==> src/rtl/mips_debug_ctrl.sv <==
// Purpose : host-byte-stream loader and run/step sequencer for the MIPS pipeline.
// Latency : program word written 1 cycle after its 4th byte; report bytes start 1 cycle after entering REPORT.
// Backpress: tx byte held stable while valid & ~ready; rx has no backpressure, bytes outside IDLE/LOAD are dropped.
//
// Ports:
//   i_clk, i_rst                 clock, async active-low reset
//   i_rx_data/i_rx_valid         host command/data bytes (one-cycle strobe)
//   o_tx_data/o_tx_valid/i_tx_ready  report bytes to host, valid/ready handshake
//   o_prog_we/o_prog_addr/o_prog_data  program memory write port
//   o_cpu_en                     pipeline enable (RUN and STEP only)
//   i_halt, i_pc                 CPU halt level and program counter
//   o_cycle_count                saturating count of enabled cycles
//   o_busy                       controller not in IDLE
module mips_debug_ctrl #(
    parameter int LEN               = 32,
    parameter int NB_ADDRESS        = 16,
    parameter int RAM_DEPTH_PROGRAM = 16,
    parameter int NB_BYTE           = 8
) (
    input  logic                  i_clk,
    input  logic                  i_rst,
    input  logic [NB_BYTE-1:0]    i_rx_data,
    input  logic                  i_rx_valid,
    output logic [NB_BYTE-1:0]    o_tx_data,
    output logic                  o_tx_valid,
    input  logic                  i_tx_ready,
    output logic                  o_prog_we,
    output logic [NB_ADDRESS-1:0] o_prog_addr,
    output logic [LEN-1:0]        o_prog_data,
    output logic                  o_cpu_en,
    input  logic                  i_halt,
    input  logic [LEN-1:0]        i_pc,
    output logic [LEN-1:0]        o_cycle_count,
    output logic                  o_busy
);

    localparam logic [NB_BYTE-1:0] CMD_LOAD = NB_BYTE'(8'h4C);
    localparam logic [NB_BYTE-1:0] CMD_CONT = NB_BYTE'(8'h43);
    localparam logic [NB_BYTE-1:0] CMD_STEP = NB_BYTE'(8'h53);
    localparam logic [NB_BYTE-1:0] BYTE_ERR = NB_BYTE'(8'hEE);
    localparam logic [NB_BYTE-1:0] MAX_LEN  = NB_BYTE'(RAM_DEPTH_PROGRAM);
    localparam int REP_BYTES = (2 * LEN) / NB_BYTE;
    localparam int REP_W     = $clog2(REP_BYTES + 1);

    typedef enum logic [2:0] {
        ST_IDLE,
        ST_LOAD_LEN,
        ST_LOAD_DATA,
        ST_RUN,
        ST_STEP,
        ST_REPORT
    } state_t;

    state_t state, state_nxt;

    logic [NB_ADDRESS-1:0] load_len;
    logic [NB_ADDRESS-1:0] word_cnt;
    logic [1:0]            byte_cnt;
    logic [LEN-1:0]        asm_word;
    logic [2*LEN-1:0]      rep_shift;    // outgoing bytes, MSB byte is on the wire
    logic [REP_W-1:0]      rep_left;     // bytes still to hand off
    logic                  rep_armed;    // snapshot taken for this REPORT visit
    logic                  rep_single;   // one-byte ack/error report
    logic [NB_BYTE-1:0]    rep_byte;
    logic                  tx_vld;

    logic len_ok, last_byte, tx_fire, rep_done, load_done;

    assign len_ok    = (i_rx_data != '0) && (i_rx_data <= MAX_LEN);
    assign last_byte = (byte_cnt == 2'd3) && (word_cnt == load_len - NB_ADDRESS'(1));
    assign tx_fire   = tx_vld && i_tx_ready;
    assign rep_done  = rep_armed && tx_fire && (rep_left == REP_W'(1));
    assign load_done = (state == ST_LOAD_DATA) && i_rx_valid && last_byte;

    assign o_tx_valid = tx_vld;
    assign o_tx_data  = rep_shift[2*LEN-1 -: NB_BYTE];
    assign o_busy     = (state != ST_IDLE);

    always_ff @(posedge i_clk or negedge i_rst) begin
        if (!i_rst) begin
            state <= ST_IDLE;
        end else begin
            state <= state_nxt;
        end
    end

    always_comb begin
        state_nxt = state;
        o_cpu_en  = 1'b0;
        case (state)
            ST_IDLE: begin
                if (i_rx_valid) begin
                    if (i_rx_data == CMD_LOAD) begin
                        state_nxt = ST_LOAD_LEN;
                    end else if (i_rx_data == CMD_CONT) begin
                        state_nxt = i_halt ? ST_REPORT : ST_RUN;
                    end else if (i_rx_data == CMD_STEP) begin
                        state_nxt = i_halt ? ST_REPORT : ST_STEP;
                    end
                end
            end
            ST_LOAD_LEN: begin
                if (i_rx_valid) begin
                    state_nxt = len_ok ? ST_LOAD_DATA : ST_REPORT;
                end
            end
            ST_LOAD_DATA: begin
                if (load_done) begin
                    state_nxt = ST_REPORT;
                end
            end
            ST_RUN: begin
                // Halt gates the enable in the same cycle it is seen.
                o_cpu_en = ~i_halt;
                if (i_halt) begin
                    state_nxt = ST_REPORT;
                end
            end
            ST_STEP: begin
                o_cpu_en  = 1'b1;
                state_nxt = ST_REPORT;
            end
            ST_REPORT: begin
                if (rep_done) begin
                    state_nxt = ST_IDLE;
                end
            end
            default: state_nxt = ST_IDLE;
        endcase
    end

    always_ff @(posedge i_clk or negedge i_rst) begin
        if (!i_rst) begin
            load_len      <= '0;
            word_cnt      <= '0;
            byte_cnt      <= '0;
            asm_word      <= '0;
            rep_shift     <= '0;
            rep_left      <= '0;
            rep_armed     <= 1'b0;
            rep_single    <= 1'b0;
            rep_byte      <= '0;
            tx_vld        <= 1'b0;
            o_prog_we     <= 1'b0;
            o_prog_addr   <= '0;
            o_prog_data   <= '0;
            o_cycle_count <= '0;
        end else begin
            o_prog_we <= 1'b0;
            case (state)
                ST_IDLE: begin
                    if (i_rx_valid && (i_rx_data == CMD_CONT || i_rx_data == CMD_STEP)) begin
                        rep_single <= 1'b0;
                    end
                end
                ST_LOAD_LEN: begin
                    if (i_rx_valid) begin
                        if (len_ok) begin
                            load_len <= NB_ADDRESS'(i_rx_data);
                            word_cnt <= '0;
                            byte_cnt <= '0;
                        end else begin
                            rep_single <= 1'b1;
                            rep_byte   <= BYTE_ERR;
                        end
                    end
                end
                ST_LOAD_DATA: begin
                    if (i_rx_valid) begin
                        asm_word <= {asm_word[LEN-NB_BYTE-1:0], i_rx_data};
                        byte_cnt <= byte_cnt + 2'd1;
                        if (byte_cnt == 2'd3) begin
                            o_prog_we   <= 1'b1;
                            o_prog_addr <= word_cnt;
                            o_prog_data <= {asm_word[LEN-NB_BYTE-1:0], i_rx_data};
                            word_cnt    <= word_cnt + NB_ADDRESS'(1);
                        end
                        if (last_byte) begin
                            rep_single <= 1'b1;
                            rep_byte   <= CMD_LOAD;
                        end
                    end
                end
                ST_REPORT: begin
                    if (!rep_armed) begin
                        // CPU is stopped here, so i_pc and the counter are settled.
                        rep_armed <= 1'b1;
                        tx_vld    <= 1'b1;
                        if (rep_single) begin
                            rep_shift <= {rep_byte, {(2*LEN-NB_BYTE){1'b0}}};
                            rep_left  <= REP_W'(1);
                        end else begin
                            rep_shift <= {i_pc, o_cycle_count};
                            rep_left  <= REP_W'(REP_BYTES);
                        end
                    end else if (tx_fire) begin
                        rep_shift <= {rep_shift[2*LEN-NB_BYTE-1:0], {NB_BYTE{1'b0}}};
                        rep_left  <= rep_left - REP_W'(1);
                        if (rep_left == REP_W'(1)) begin
                            tx_vld    <= 1'b0;
                            rep_armed <= 1'b0;
                        end
                    end
                end
                default: ;
            endcase

            if (load_done) begin
                o_cycle_count <= '0;
            end else if (o_cpu_en && (o_cycle_count != '1)) begin
                o_cycle_count <= o_cycle_count + LEN'(1);
            end
        end
    end

endmodule

==> config.mk <==
export PLATFORM = ihp-sg13g2
export DESIGN_NAME = mips_debug_ctrl
export DESIGN_NICKNAME = d
export VERILOG_FILES = /design/src/rtl/mips_debug_ctrl.sv
export SDC_FILE = /design/constraint.sdc
export NUM_CORES = 1
export LEC_CHECK = 0
export ABC_CLOCK_PERIOD_IN_PS = 2300
export BUFFER_PORTS_ARGS = -buffer_cell sg13g2_buf_2
export CORE_MARGIN = 22
export CORE_UTILIZATION = 35
export CTS_BUF_LIST = sg13g2_buf_2 sg13g2_buf_4 sg13g2_buf_8
export DETAILED_ROUTE_END_ITERATION = 10
export GPL_TIMING_DRIVEN = 0
export SYNTH_ARGS = -nofsm -noshare
export SYNTH_HDL_FRONTEND = slang
export SYNTH_SLANG_ARGS = --single-unit
==> constraint.sdc <==
create_clock -name i_clk -period 2.3 [get_ports i_clk]
set_clock_uncertainty 0.15 [all_clocks]
set_input_delay 0.23 -clock i_clk [delete_from_list [all_inputs] [get_ports i_clk]]
set_output_delay 0.23 -clock i_clk [all_outputs]
set_load 0.05 [all_outputs]
==> results.md, run 1 <==
Detailed routing:
- The Metal3 routed wirelength is 19100 um.
- After detailed routing, the total wire length is 40900 um.
- For this block, the initial DRC count from the detailed router was 430.
- The detailed router placed 8267 vias in this run.
- The detailed router put a total of 21000 um of wire on Metal2.
- Dividing the detail-routed via count by the number of cells gives between 6 and 7.
- Dividing the detail-routed wire length by the instance count gives 32.0 um.
- The detail route stage leaves a number of antenna-violating nets equal to 0.
- Wire segments on Metal4 add up to 824 um in the final route.
- The number of DRC violations after detailed routing is 0.
- In this run the top signal layer used is Metal5.
- The first-pass iteration count of the detailed router is 4.

Setup path:
- The worst-case register-to-register setup slack is just under 0.2 ns.
- Of all nets on the critical path, the largest fanout is 8.
- The data required time at the worst endpoint is roughly 2.3 ns.
- The timing endpoint of the critical path is word_cnt[9]$_DFFE_PN0P_.
- The most critical setup path has its startpoint at state[0]$_DFFE_PN0P_.
- The beginning of the worst register-to-register path is state[0]$_DFFE_PN0P_.
- The classification of the worst setup path is reg -> reg.
- The startpoint class of the critical path is a register.
- At the worst endpoint, the arrival time is about 2.1 ns.
- Measured in cells, the most critical reg-to-reg path has a length of 13.
- The endpoint of the lowest-slack register-to-register path is word_cnt[9]$_DFFE_PN0P_.
- The nature of the critical path endpoint is a register.

GRT:
- The global router's overall resource usage is 7.10%.
- The initial antenna violation count is 0.
- The global-route wire length before repair is 61800 um.
- The maximum number of pins on one net before global-route repair is 9.
- The total grt overflow is 0.
- The via count of the first global-routing pass is 8647.

STA:
- The max-fanout violation count came to 0.
- Setup violations remaining at the end of the flow were counted as 0.
- Setup repair after global routing left no endpoint under its margin.
- Subtracting the final worst setup slack from the clock period gives 2.11 ns.
- The final worst-path cycle share is 91.5%.
- The accumulated negative setup slack is 0 ns.
- The number of hold violations in the final report was 0.
- The number of slew-limit violations in the final report came to 0.
- The slew of the pin with the lowest slew margin is 0.305 ns.
- For this run, the top clock speed supported by timing is 475 MHz.
- Final hold analysis gives a worst-case slack of 0.0247 ns.
- The relative max-transition margin is 87.9%.

Synthesis:
- The count of different cell masters after synthesis is 38.
- Counting flops and latches in the post-synthesis netlist gives 207.
- Yosys instantiated no cell more often than sg13g2_dfrbpq_1.
- The dominant combinational cell family by area after synthesis is simple AND/OR/NAND/NOR gates.
- The synthesized netlist devotes 18.4% of its cell area to simple gates.
- By area the synthesized netlist is led by sg13g2_dfrbpq_1 (55%), sg13g2_mux2_1 (6.8%), sg13g2_o21ai_1 (5.0%), sg13g2_nand2_1 (4.9%), sg13g2_nand3_1 (3.0%).
- The net count of the mapped netlist is 1064.
- The post-synthesis compound-gate area fraction is 10.8%.
- The top cell type's share of synthesized area is between 50 and 60%.
- Summing the sequential cell areas from Yosys gives 55.1% of the chip area.
- The cell area that synthesis handed to floorplanning was 18400 sq um.
- The post-synthesis area per instance is 18.1 sq um.
- sg13g2_dfrbpq_1 takes more of the synthesized area than any other cell.
- The synthesized instance count is 1019.
- The predominant post-synthesis flop cell is sg13g2_dfrbpq_1.
- After synthesis, the share of cell area in mux cells is under 10%.
- The commonest cells after synthesis are sg13g2_dfrbpq_1 (207), sg13g2_nand2_1 (124), sg13g2_o21ai_1 (101), sg13g2_mux2_1 (69), sg13g2_nand3_1 (61).
- Of the total synthesized cell area, the portion taken by XOR and XNOR cells is 1.97%.
- For this run, the number of Yosys warnings is 1.

Floorplanning:
- The core region area is 51900 sq um.
- For this floorplan the total number of well-tap instances is 0.
- The site row count is 60.
- The height of the chip is 273 um.
- The number of top-level pins is 137.
- In this run the horizontal extent of the chip is 273 um.
- The die covers around 75000 sq um.
- Once the floorplan was initialized, standard cells occupied 35.5% of the core.

Clock tree:
- The tree is rooted in a sg13g2_buf_8.
- After clock tree synthesis, the setup repair step added 0 buffers.
- The TritonCTS buffer count is 32.
- TritonCTS built the clock tree.
- The number of clock sinks is 207.
- No sink is reached through more buffers than the 3 on the longest clock path.
- At the later pin of the worst-skew pair, clock insertion delay measures roughly 0.28 ns.
- Clock-pin slew was measured on the worst setup and hold paths at 0.04 ns.
- The H-tree was split into 2 levels.

Worst hold path:
- The class of the worst hold path is in -> reg.
- The worst hold path begins at i_pc[4].

Placement:
- The global placer's final weighted congestion is 0.501.
- The detailed-placement wirelength estimate is around 32000 um.
- In this run, placement finished with an instance count of roughly 1200.
- The number of buffers added on ports is 131.

Run:
- Max-cap violations in this run came to 0.

Final layout:
- After the flow finishes, the layout carries non-filler instances totaling 1280.
- The share of cells above drive strength 1 is a little under a fifth.
- Relative to the synthesized area, the layout overhead comes to 14.9%.
- The utilization after layout is roughly two fifths.
- After filler insertion, the fill cell instance count of the layout stands at ~3200.
- The antenna cell count is 0.
- At the end of the flow, the number of nets in the layout was 1323.

Power and ir drop:
- The final total power is 9.97 mW.
- The ratio of total power to cell area is 471 nW/um^2.
- VDD sags by at most 7210 uV.
- The total leakage power is between 2000 and 2500 nW.

Run status:
- The run finished with clean final reports.
## logic make-up after synthesis
family	after synthesis
compound gates	203
xor+xnor	25
buf+inv	137
flops	207
mux	69
simple gates	378
## power breakdown
| group | internal, mW | switching, mW |
|---|---|---|
| combinational | 0.744 | 1.31 |
| sequential | 5.64 | 0.234 |
| clock | 1.09 | 0.939 |
| total | 7.48 | 2.49 |
## through the flow
| step | cell area [sq um] | setup WS (ns) |
|---|---|---|
| floorplan | 18400 | 0.558 |
| global placement | 19600 | -1.02 |
| detailed placement | 20200 | 0.103 |
| CTS | 21100 | 0.0835 |
| global route | 21200 | 0.00963 |
| finish | 21200 | 0.195 |
## registers in the layout, indices dropped and copies added (netlist names), 3 cells and up
signal,cells
load_len,8
rep_left,4
asm_word,24
o_cycle_count,32
rep_shift,64
word_cnt,16
state,3
o_prog_data,32
o_prog_addr,16
## how the worst min path moves through the flow
stage | to | depth (start not counted)
3_5_place_dp | rep_shift[59]$_DFFE_PN0P_ | 2
2_1_floorplan | rep_shift[56]$_DFFE_PN0P_ | 2
4_1_cts | rep_shift[42]$_DFFE_PN0P_ | 3
3_3_place_gp | rep_shift[62]$_DFFE_PN0P_ | 2
6_report | rep_shift[36]$_DFFE_PN0P_ | 3
5_1_grt | load_len[1]$_DFFE_PN0P_ | 3
## layout make-up
cell class,count,area [sq um],share of cell area (%)
Inverter,33,181,0.857
Clock inverter,2,16.3,0.0772
Buffer,104,1100,5.19
Clock buffer,34,802,3.79
Sequential cell,207,10100,47.9
Multi-Input combinational cell,675,7000,33.1
Timing Repair Buffer,225,1930,9.11
## what timing repair did
action / 4_1_cts / 5_1_grt
gates resized for setup: 0 / 2
hold endpoints to repair: 5 / 1
hold buffers: 5 / 1
setup endpoints to repair: 0 / 14
## per-layer routing
layer,vias up,track usage [%]
Metal1,4238,-
Metal2,3888,17.1
Metal3,139,11.8
Metal4,2,0.0643
Metal5,-,0
## cell usage in the layout, fill, tap and decap left out, types with 16 or more instances in the layout
master	count
sg13g2_dfrbpq_1	207
sg13g2_buf_2	167
sg13g2_buf_1	134
sg13g2_nand2_1	124
sg13g2_o21ai_1	101
sg13g2_mux2_1	69
sg13g2_nand3_1	61
sg13g2_nor2_1	50
sg13g2_a22oi_1	46
sg13g2_buf_8	44
sg13g2_a21oi_1	42
sg13g2_inv_1	33
sg13g2_nand2b_1	21
sg13g2_nor4_1	18
sg13g2_nand4_1	17
sg13g2_nor3_1	16
## critical path, cell delays in order (launching register included)
cell	delay, ns
sg13g2_dfrbpq_1	0.17
sg13g2_buf_2	0.08
sg13g2_buf_1	0.15
sg13g2_inv_1	0.13
sg13g2_and2_1	0.10
sg13g2_buf_1	0.16
sg13g2_nand2_1	0.10
sg13g2_a21o_1	0.12
sg13g2_buf_4	0.09
sg13g2_buf_1	0.19
sg13g2_buf_4	0.17
sg13g2_buf_1	0.19
sg13g2_o21ai_1	0.11
sg13g2_o21ai_1	0.06
Power figures use the tool's default switching activity.
==> inputs of run 2 (changes only) <==
Settings changed: ABC_CLOCK_PERIOD_IN_PS 2300 to not set, RECOVER_POWER set to 100.
==> run 2 against run 1 <==
  * Via count grew 0.19%
  * Largest power group unchanged
  * Setup slack lost 0.012 ns
  * Sequential power is essentially flat
  * Total power shrank 0.66%
  * Maximum frequency shrank 0.59%
  * Highest routed layer is now Metal4
==> results.md, run 2 (synthesis gave the netlist of run 1 again) <==
STA:
- The minimum clock period is between 2 and 2.5 ns.
- For the pin with the worst max-slew slack, the measured transition is 0.432 ns.
- The relative max-transition margin is 82.8%.
- The number of slew-limit violations in the final report is 0.
- The final worst-path cycle share is 92.1%.
- Setup repair after global routing left no endpoint under its margin.
- The final setup violation count is 0.
- The maximum frequency from static timing analysis is 472 MHz.
- The number of hold violations in the final report is 0.
- The max-fanout violation count is 0.

Final layout:
- The number of antenna diodes in the final layout is 0.
- The top register by number of flip-flops is rep_shift.
- The leading cell type in the layout, fill and taps excluded is sg13g2_buf_1.
- After the last flow step, the layout net total stands at roughly 1300.
- After routing the design area is 20900 sq um.
- Leaving out fill and tap cells, the most frequent cells in the layout are sg13g2_buf_1 (250), sg13g2_dfrbpq_1 (207), sg13g2_nand2_1 (124).
- The largest registers in the layout are rep_shift (64), o_cycle_count (32), o_prog_data (32).
- The layout overhead on the synthesized area is 13.5%.
- The flip-flop count of the largest register, all copies and words added is 64.
- The finished layout holds 1280 standard cells, fillers aside.
- The filler cells instantiated in the layout total 3256.
- Of the cells placed in the final design, the portion with a size suffix greater than 1 is 9.14%.

GRT:
- The via count of the first global-routing pass is 8647.
- Global routing consumed, over all layers together, 7.10% of the routing resources.
- The initial antenna violation count came to 0.
- Global routing finished with a remaining overflow of 0.
- Entering global routing, the biggest net connects 9 pins.
- The global-route wire length before repair is 61800 um.

Detailed routing:
- The final layout contains routed wiring with a total length of 40800 um.
- The detailed-route via count is 8283.
- The routed length per instance is ~32 um.
- The number of vias per cell after detailed routing is 6.47.
- The initial DRC count is 424.
- The number of DRC violations after detailed routing is 0.
- The count of antenna-violating nets left after detailed routing is 0.
- The first-pass iteration count of the detailed router is 4.

Floorplanning:
- The number of top-level pins is 137.
- The core region is 51900 sq um.
- The floorplan step defined a die boundary enclosing 74700 sq um.
- The site row count is 60.
- In this run the vertical extent of the chip is 273 um.
- The die width is between 200 and 300 um.
- The design received a total of 0 well taps at floorplan.
- The initial utilization of the core area, before any placement, comes to 35.5%.

Setup path:
- The startpoint class of the critical path is a register.
- Of all nets on the critical path, the largest fanout is 8.
- At the worst endpoint, the arrival time is 2.12 ns.
- For the worst setup path, the data required time is approximately 2.3 ns.
- The nature of the critical path endpoint is a register.
- The classification of the worst setup path is reg -> reg.

Clock tree:
- The CTS root buffer is sg13g2_buf_8.
- The clock transition at the registers of the reported paths is 0.04 ns.
- The level count of the clock H-tree is 2.
- TritonCTS built the clock tree.
- The TritonCTS buffer count is 32.
- The number of buffers on the longest clock path is 3.
- The clock net in this run drives a total of 207 sinks.
- The clock latency at the later pin of the worst-skew pair is 0.27 ns.

Worst hold path:
- The tightest min-delay check is of the in -> reg type.

Run status:
- The run finished with clean final reports.

Power and ir drop:
- Power spread over the standard cell area amounts to 474 nW/um^2.
- The worst-case IR drop observed on VDD is 8310 uV.
- The total leakage power is between 2000 and 2500 nW.

Placement:
- Routability-driven placement finished with a final weighted congestion of 0.501.
- Summing all placed instances gives a cell area of 20200 sq um.
- Input and output buffers added on the ports amount to 131.
- The cell count after placement is 1238.
- The detailed-placement wirelength estimate is approximately 32000 um.

Run:
- Max-cap violations in this run came to 0.
-- run 2: power by group --
group          switching (mW)  total [mW]  internal (mW)
Clock                   0.941        2.04           1.09
Combinational            1.31        1.99          0.688
Sequential              0.231        5.87           5.64
Total                    2.48        9.90           7.42
-- run 2: final cells by class --
type | instances | area (sq um) | area share [%]
Sequential cell | 207 | 10100 | 48.5
Multi-Input combinational cell | 675 | 6970 | 33.3
Timing Repair Buffer | 225 | 1760 | 8.43
Buffer | 104 | 1030 | 4.95
Clock buffer | 34 | 802 | 3.84
Inverter | 33 | 181 | 0.868
Clock inverter | 2 | 16.3 | 0.0781
-- run 2: routing by layer --
metal | track usage (%) | vias up | routed length [um]
Metal1 | - | 4234 | -
Metal2 | 17.1 | 3906 | 20800
Metal3 | 11.8 | 143 | 19100
Metal4 | 0.0643 | 0 | 934
Metal5 | 0 | - | 0
-- run 2: path summary, 6_finish.rpt --
path,cells past startpoint,to,slack (ns),from
worst max-delay path,12,o_prog_data[27]$_DFFE_PN0P_,0.18,state[0]$_DFFE_PN0P_
worst min-delay path,3,rep_shift[36]$_DFFE_PN0P_,0.03,i_pc[4]
worst max register to register,12,o_prog_data[27]$_DFFE_PN0P_,0.18,state[0]$_DFFE_PN0P_
worst min register to register,2,rep_shift[61]$_DFFE_PN0P_,0.13,rep_shift[61]$_DFFE_PN0P_
max in group asynchronous,6,rep_shift[50]$_DFFE_PN0P_,0.77,i_rst
min in group asynchronous,2,rep_shift[9]$_DFFE_PN0P_,0.31,i_rst
-- run 2: critical path, stage by stage, from the launching register on --
cell             delay [ns]
sg13g2_dfrbpq_1        0.16
sg13g2_buf_1           0.08
sg13g2_buf_1           0.14
sg13g2_inv_1           0.13
sg13g2_nand3_1         0.09
sg13g2_buf_1           0.19
sg13g2_nand2b_1        0.12
sg13g2_buf_1           0.11
sg13g2_inv_2           0.07
sg13g2_buf_2           0.16
sg13g2_buf_2           0.14
sg13g2_buf_1           0.23
sg13g2_mux2_1          0.22
-- run 2: what timing repair did --
action / CTS / global route
hold buffers: 5 / 1
resized for setup: 0 / 2
setup endpoints to repair: 0 / 14
endpoints found under the hold margin: 5 / 1
setup buffers: 0 / 0
-- run 2: per-stage QoR --
step / utilization, % / hold WS [ns] / worst slack [ns] / setup TNS [ns] / total power, mW
4_1_cts: 40.7 / 0.000827 / 0.0835 / 0 / 9.99
3_3_place_gp: 37.8 / 0.121 / -1.02 / -181.81 / 7.83
6_report: 40.3 / 0.0251 / 0.182 / 0 / 9.90
2_1_floorplan: - / 0.110 / 0.558 / 0 / 7.25
3_5_place_dp: 39.0 / 0.127 / 0.103 / 0 / 7.98
5_1_grt: 40.3 / 0.00422 / 0.0122 / 0 / 10.3
==> inputs of run 3 (changes only) <==
Settings changed: ABC_AREA set to 1.
==> run 3 against run 2 <==
  * The flow now finishes with violations (setup timing)
  * Sequential share of layout area is 0.92 points lower
  * Via count is 6.2% higher
  * Final cell count is 12% higher
  * Non-clock buffer count is 64 higher
  * Register-to-register slack worse by 0.76 ns
  * Die area is 3.8% lower
  * Critical endpoint is now o_cycle_count[1]$_DFFE_PN0P_
==> results.md, run 3 <==
Run status:
- The run finished, with violations left.
- The checks that failed: setup timing.

Synthesis:
- Counting every instance in the synthesized netlist gives 1077.
- Summed over all instances, the cell type with the most area after synthesis is sg13g2_dfrbpq_1.
- The predominant post-synthesis flop cell is sg13g2_dfrbpq_1.
- The count of different cell masters after synthesis is 29.
- Sorting the synthesized cells by area gives the leading types as sg13g2_dfrbpq_1 (58%), sg13g2_nand2_1 (6.4%), sg13g2_nor2_1 (5.2%), sg13g2_o21ai_1 (4.9%), sg13g2_a21oi_1 (4.0%).
- Of the synthesized area, sequential elements account for 57.7%.
- The commonest cells after synthesis are sg13g2_dfrbpq_1 (207), sg13g2_nand2_1 (155), sg13g2_nor2_1 (125), sg13g2_inv_1 (114), sg13g2_o21ai_1 (95).
- Synthesis produced a netlist with a net count of 1122.
- The most common cell in the netlist is sg13g2_dfrbpq_1.
- The yosys synthesis warning count is 1.
- Dividing the synthesized area by the synthesized cell count gives approximately 16 sq um.
- Synthesis inferred 207 register bits.
- The mapped cell area is 17600 sq um.
- The top cell type's share of synthesized area is 57.7%.

Setup path:
- The critical path arrival is 2.89 ns.
- STA classifies the critical path endpoint as a register.
- The data required time at the worst endpoint is 2.31 ns.
- The startpoint class of the critical path is a register.
- The setup path with the least slack is of type reg -> reg.
- Along the worst path, the maximum fanout reaches 3.

Placement:
- The HPWL after detailed placement is between 30000 and 40000 um.
- The number of buffers added on ports is between 100 and 150.
- Counting tap cells, the placed design contains a total of 1301 instances.
- The global placer's final weighted congestion is 0.534.

Final layout:
- 0 antenna diodes ended up in the layout.
- The library cell used most frequently in the layout, excluding fill and tap cells, is sg13g2_buf_1.
- The register with the most flip-flops in the layout has 64 of them.
- The area of the multi-input gates is ~6200 sq um.
- The largest registers in the layout are rep_shift (64), o_cycle_count (32), o_prog_data (32).
- Compared with the post-synthesis result, the final layout area differs by 21.3%.
- At the end of the flow, the number of nets in the layout was 1479.
- The share of cells above drive strength 1 is 12.3%.
- The number of inserted filler cells in the final layout is 3112.
- The finished layout holds about 1400 standard cells, fillers aside.
- The sequential standard cell area is just over 10000 sq um.
- The utilization after layout is between 40% and 50%.
- The top register by number of flip-flops is rep_shift.
- The top cell types in the final layout, fill and taps aside, are sg13g2_buf_1 (280), sg13g2_dfrbpq_1 (203), sg13g2_nand2_1 (148).

STA:
- The number of slew-limit violations in the final report is 0.
- After layout, the worst setup slack is -0.582 ns.
- The relative max-transition margin is 87.4%.
- The number of hold violations in the final report was 0.
- Setup repair after global routing could not meet its margin everywhere.
- The final worst-path cycle share is 125%.
- After layout, the minimum clock period comes to 2.88 ns.
- Setup violations remaining at the end of the flow were counted as 32.
- At the pin with the least slew margin, the transition time is 0.317 ns.
- The max-fanout violation count is 0.
- The maximum frequency from static timing analysis is 347 MHz.

Power and ir drop:
- The total leakage power is approximately 1900 nW.
- The total internal power is 8.79 mW.
- The switching part of the total is 30.4%.
- The sequential power share is 54.3%.
- The maximum vdd ir drop is 9020 uV.
- The power share of the clock group is between 10% and 20%.
- Per report_power, the combinational group accounts for between 30 and 40% of the total.
- The net switching component of the power is ~3.8 mW.
- For this design the ratio of total power to cell area is 592 nW/um^2.

Clock tree:
- The number of clock sinks is around 210.
- The clock latency at the later pin of the worst-skew pair is between 0.2 and 0.3 ns.
- Clock tree synthesis selected as its root buffer the cell sg13g2_buf_8.
- After clock tree synthesis, the clock-pin slew on the worst setup and hold paths is 0.04 ns.
- TritonCTS built the clock tree.
- The level count of the clock H-tree is 2.
- The TritonCTS buffer count is 31.
- In this run the deepest clock path goes through 3 buffers.

Floorplanning:
- The core region area is between 40000 and 50000 sq um.
- The number of top-level pins is 137.
- The floorplan step set the die height to 268 um.
- The design received a total of 0 well taps at floorplan.
- Measured along the x axis, the die boundary spans 268 um.
- Once the floorplan was initialized, standard cells occupied roughly a third of the core.
- The site row count is 59.
- The area enclosed by the die boundary is 71900 sq um.

Detailed routing:
- The routed length per instance is 29.7 um.
- In this run, the number of DRC markers left after iteration 0 of detailed routing was 543.
- In the routed design, unresolved DRC markers number 0.
- The routed layout has around 8800 vias.
- The wire length after detailed routing is 42700 um.
- The first-pass iteration count of the detailed router is 4.
- The number of vias per cell after detailed routing is 6.13.
- The count of antenna-violating nets left after detailed routing is 0.

GRT:
- The total grt overflow is 0.
- The initial antenna violation count is 0.
- For this run, global-route usage on Metal3 was measured as around 13%.
- The via count of the first global-routing pass is 9244.
- The first global-routing pass estimated 65300 um of wire.
- In this run the most used layer during global routing was Metal2.
- Global routing used 7.69% of the available tracks.
- The global routing usage on Metal4 is less than 1%.
- Global routing consumed, on the Metal2 layer, between 10% and 20% of the routing resources.
- The maximum number of pins on one net before global-route repair is 9.

Worst hold path:
- In this run the worst hold path is classified as in -> reg.

Run:
- The max-cap check violation count is 0.
-- run 3: layer usage --
metal | share of wire [%] | wire length (um)
Metal3 | 47 | 20000
Metal5 | 0.038 | 16
Metal2 | 50 | 21200
Metal4 | 3.4 | 1430
-- run 3: cell families after synthesis --
family | synth area share, %
XOR/XNOR | 1.57
buffers and inverters | 7.26
AO/OA/AOI/OAI | 13.2
AND/OR/NAND/NOR | 19.2
multiplexers | 1.14
flip-flops | 57.7
-- run 3: metrics by stage --
stage | hold slack [ns] | worst slack [ns] | setup TNS (ns) | total power, mW | instance area [sq um]
2_1_floorplan | 0.113 | -0.311 | -8.53 | 9.24 | 17600
3_3_place_gp | 0.124 | -0.979 | -196.72 | 10.3 | 18800
3_5_place_dp | 0.126 | -1.14 | -32.06 | 10.5 | 19500
4_1_cts | 0.000839 | -0.332 | -8.56 | 12.7 | 21300
5_1_grt | 0.000646 | -0.675 | -19.72 | 13.2 | 21300
6_report | 0.0186 | -0.582 | -15.85 | 12.6 | 21300
-- run 3: worst paths after layout --
check / end / cells past startpoint / from / slack, ns
max: o_cycle_count[1]$_DFFE_PN0P_ / 23 / o_cycle_count[1]$_DFFE_PN0P_ / -0.58
min: load_len[2]$_DFFE_PN0P_ / 3 / i_rx_data[2] / 0.02
min in group asynchronous: word_cnt[3]$_DFFE_PN0P_ / 3 / i_rst / 0.44
min reg2reg: asm_word[11]$_DFFE_PN0P_ / 2 / asm_word[3]$_DFFE_PN0P_ / 0.13
max reg2reg: o_cycle_count[1]$_DFFE_PN0P_ / 23 / o_cycle_count[1]$_DFFE_PN0P_ / -0.58
max in group asynchronous: o_prog_addr[4]$_DFFE_PN0P_ / 6 / i_rst / 0.76
-- run 3: timing repair --
| action | in CTS | in global routing |
|---|---|---|
| gates resized for setup | 40 | 20 |
| setup endpoints to repair | 65 | 63 |
| endpoints found under the hold margin | 9 | 0 |
| pin swaps | 12 | 17 |
| setup buffers | 113 | 16 |
| hold buffers | 8 | 0 |
-- run 3: worst max-delay path, stage by stage, from the launching register on --
cell and delay [ns]:
sg13g2_dfrbpq_2 0.19, sg13g2_nand2_2 0.05, sg13g2_buf_2 0.08, sg13g2_nor3_2 0.08
sg13g2_nand4_1 0.11, sg13g2_buf_4 0.11, sg13g2_nor3_2 0.07, sg13g2_buf_1 0.10
sg13g2_nand4_1 0.19, sg13g2_nor3_2 0.15, sg13g2_nand4_1 0.18, sg13g2_buf_2 0.13
sg13g2_nor3_2 0.08, sg13g2_nand4_1 0.11, sg13g2_buf_4 0.11, sg13g2_nor3_2 0.08
sg13g2_nand4_1 0.15, sg13g2_buf_4 0.12, sg13g2_nand2_2 0.06, sg13g2_buf_16 0.09
sg13g2_buf_16 0.07, sg13g2_buf_1 0.09, sg13g2_nand3_1 0.13, sg13g2_nand2_1 0.07
-- run 3: area by class of cell --
| type | instances | area share (%) |
|---|---|---|
| multi-input cells | 685 | 29.3 |
| inverters | 116 | 3.03 |
| clock inverters | 1 | 0.0255 |
| plain buffers | 69 | 3.06 |
| flip-flops and latches | 207 | 47.6 |
| repair buffers | 324 | 13.4 |
| clock buffers | 33 | 3.65 |
-- run 3: power groups by stage --
stage | logic [mW] | registers (mW) | clock network, mW
floorplan | 1.72 | 7.52 | 0
global placement | 3.38 | 6.95 | 0
detailed placement | 3.58 | 6.92 | 0
CTS | 3.82 | 6.87 | 1.98
global route | 4.17 | 6.94 | 2.11
finish | 3.82 | 6.86 | 1.96
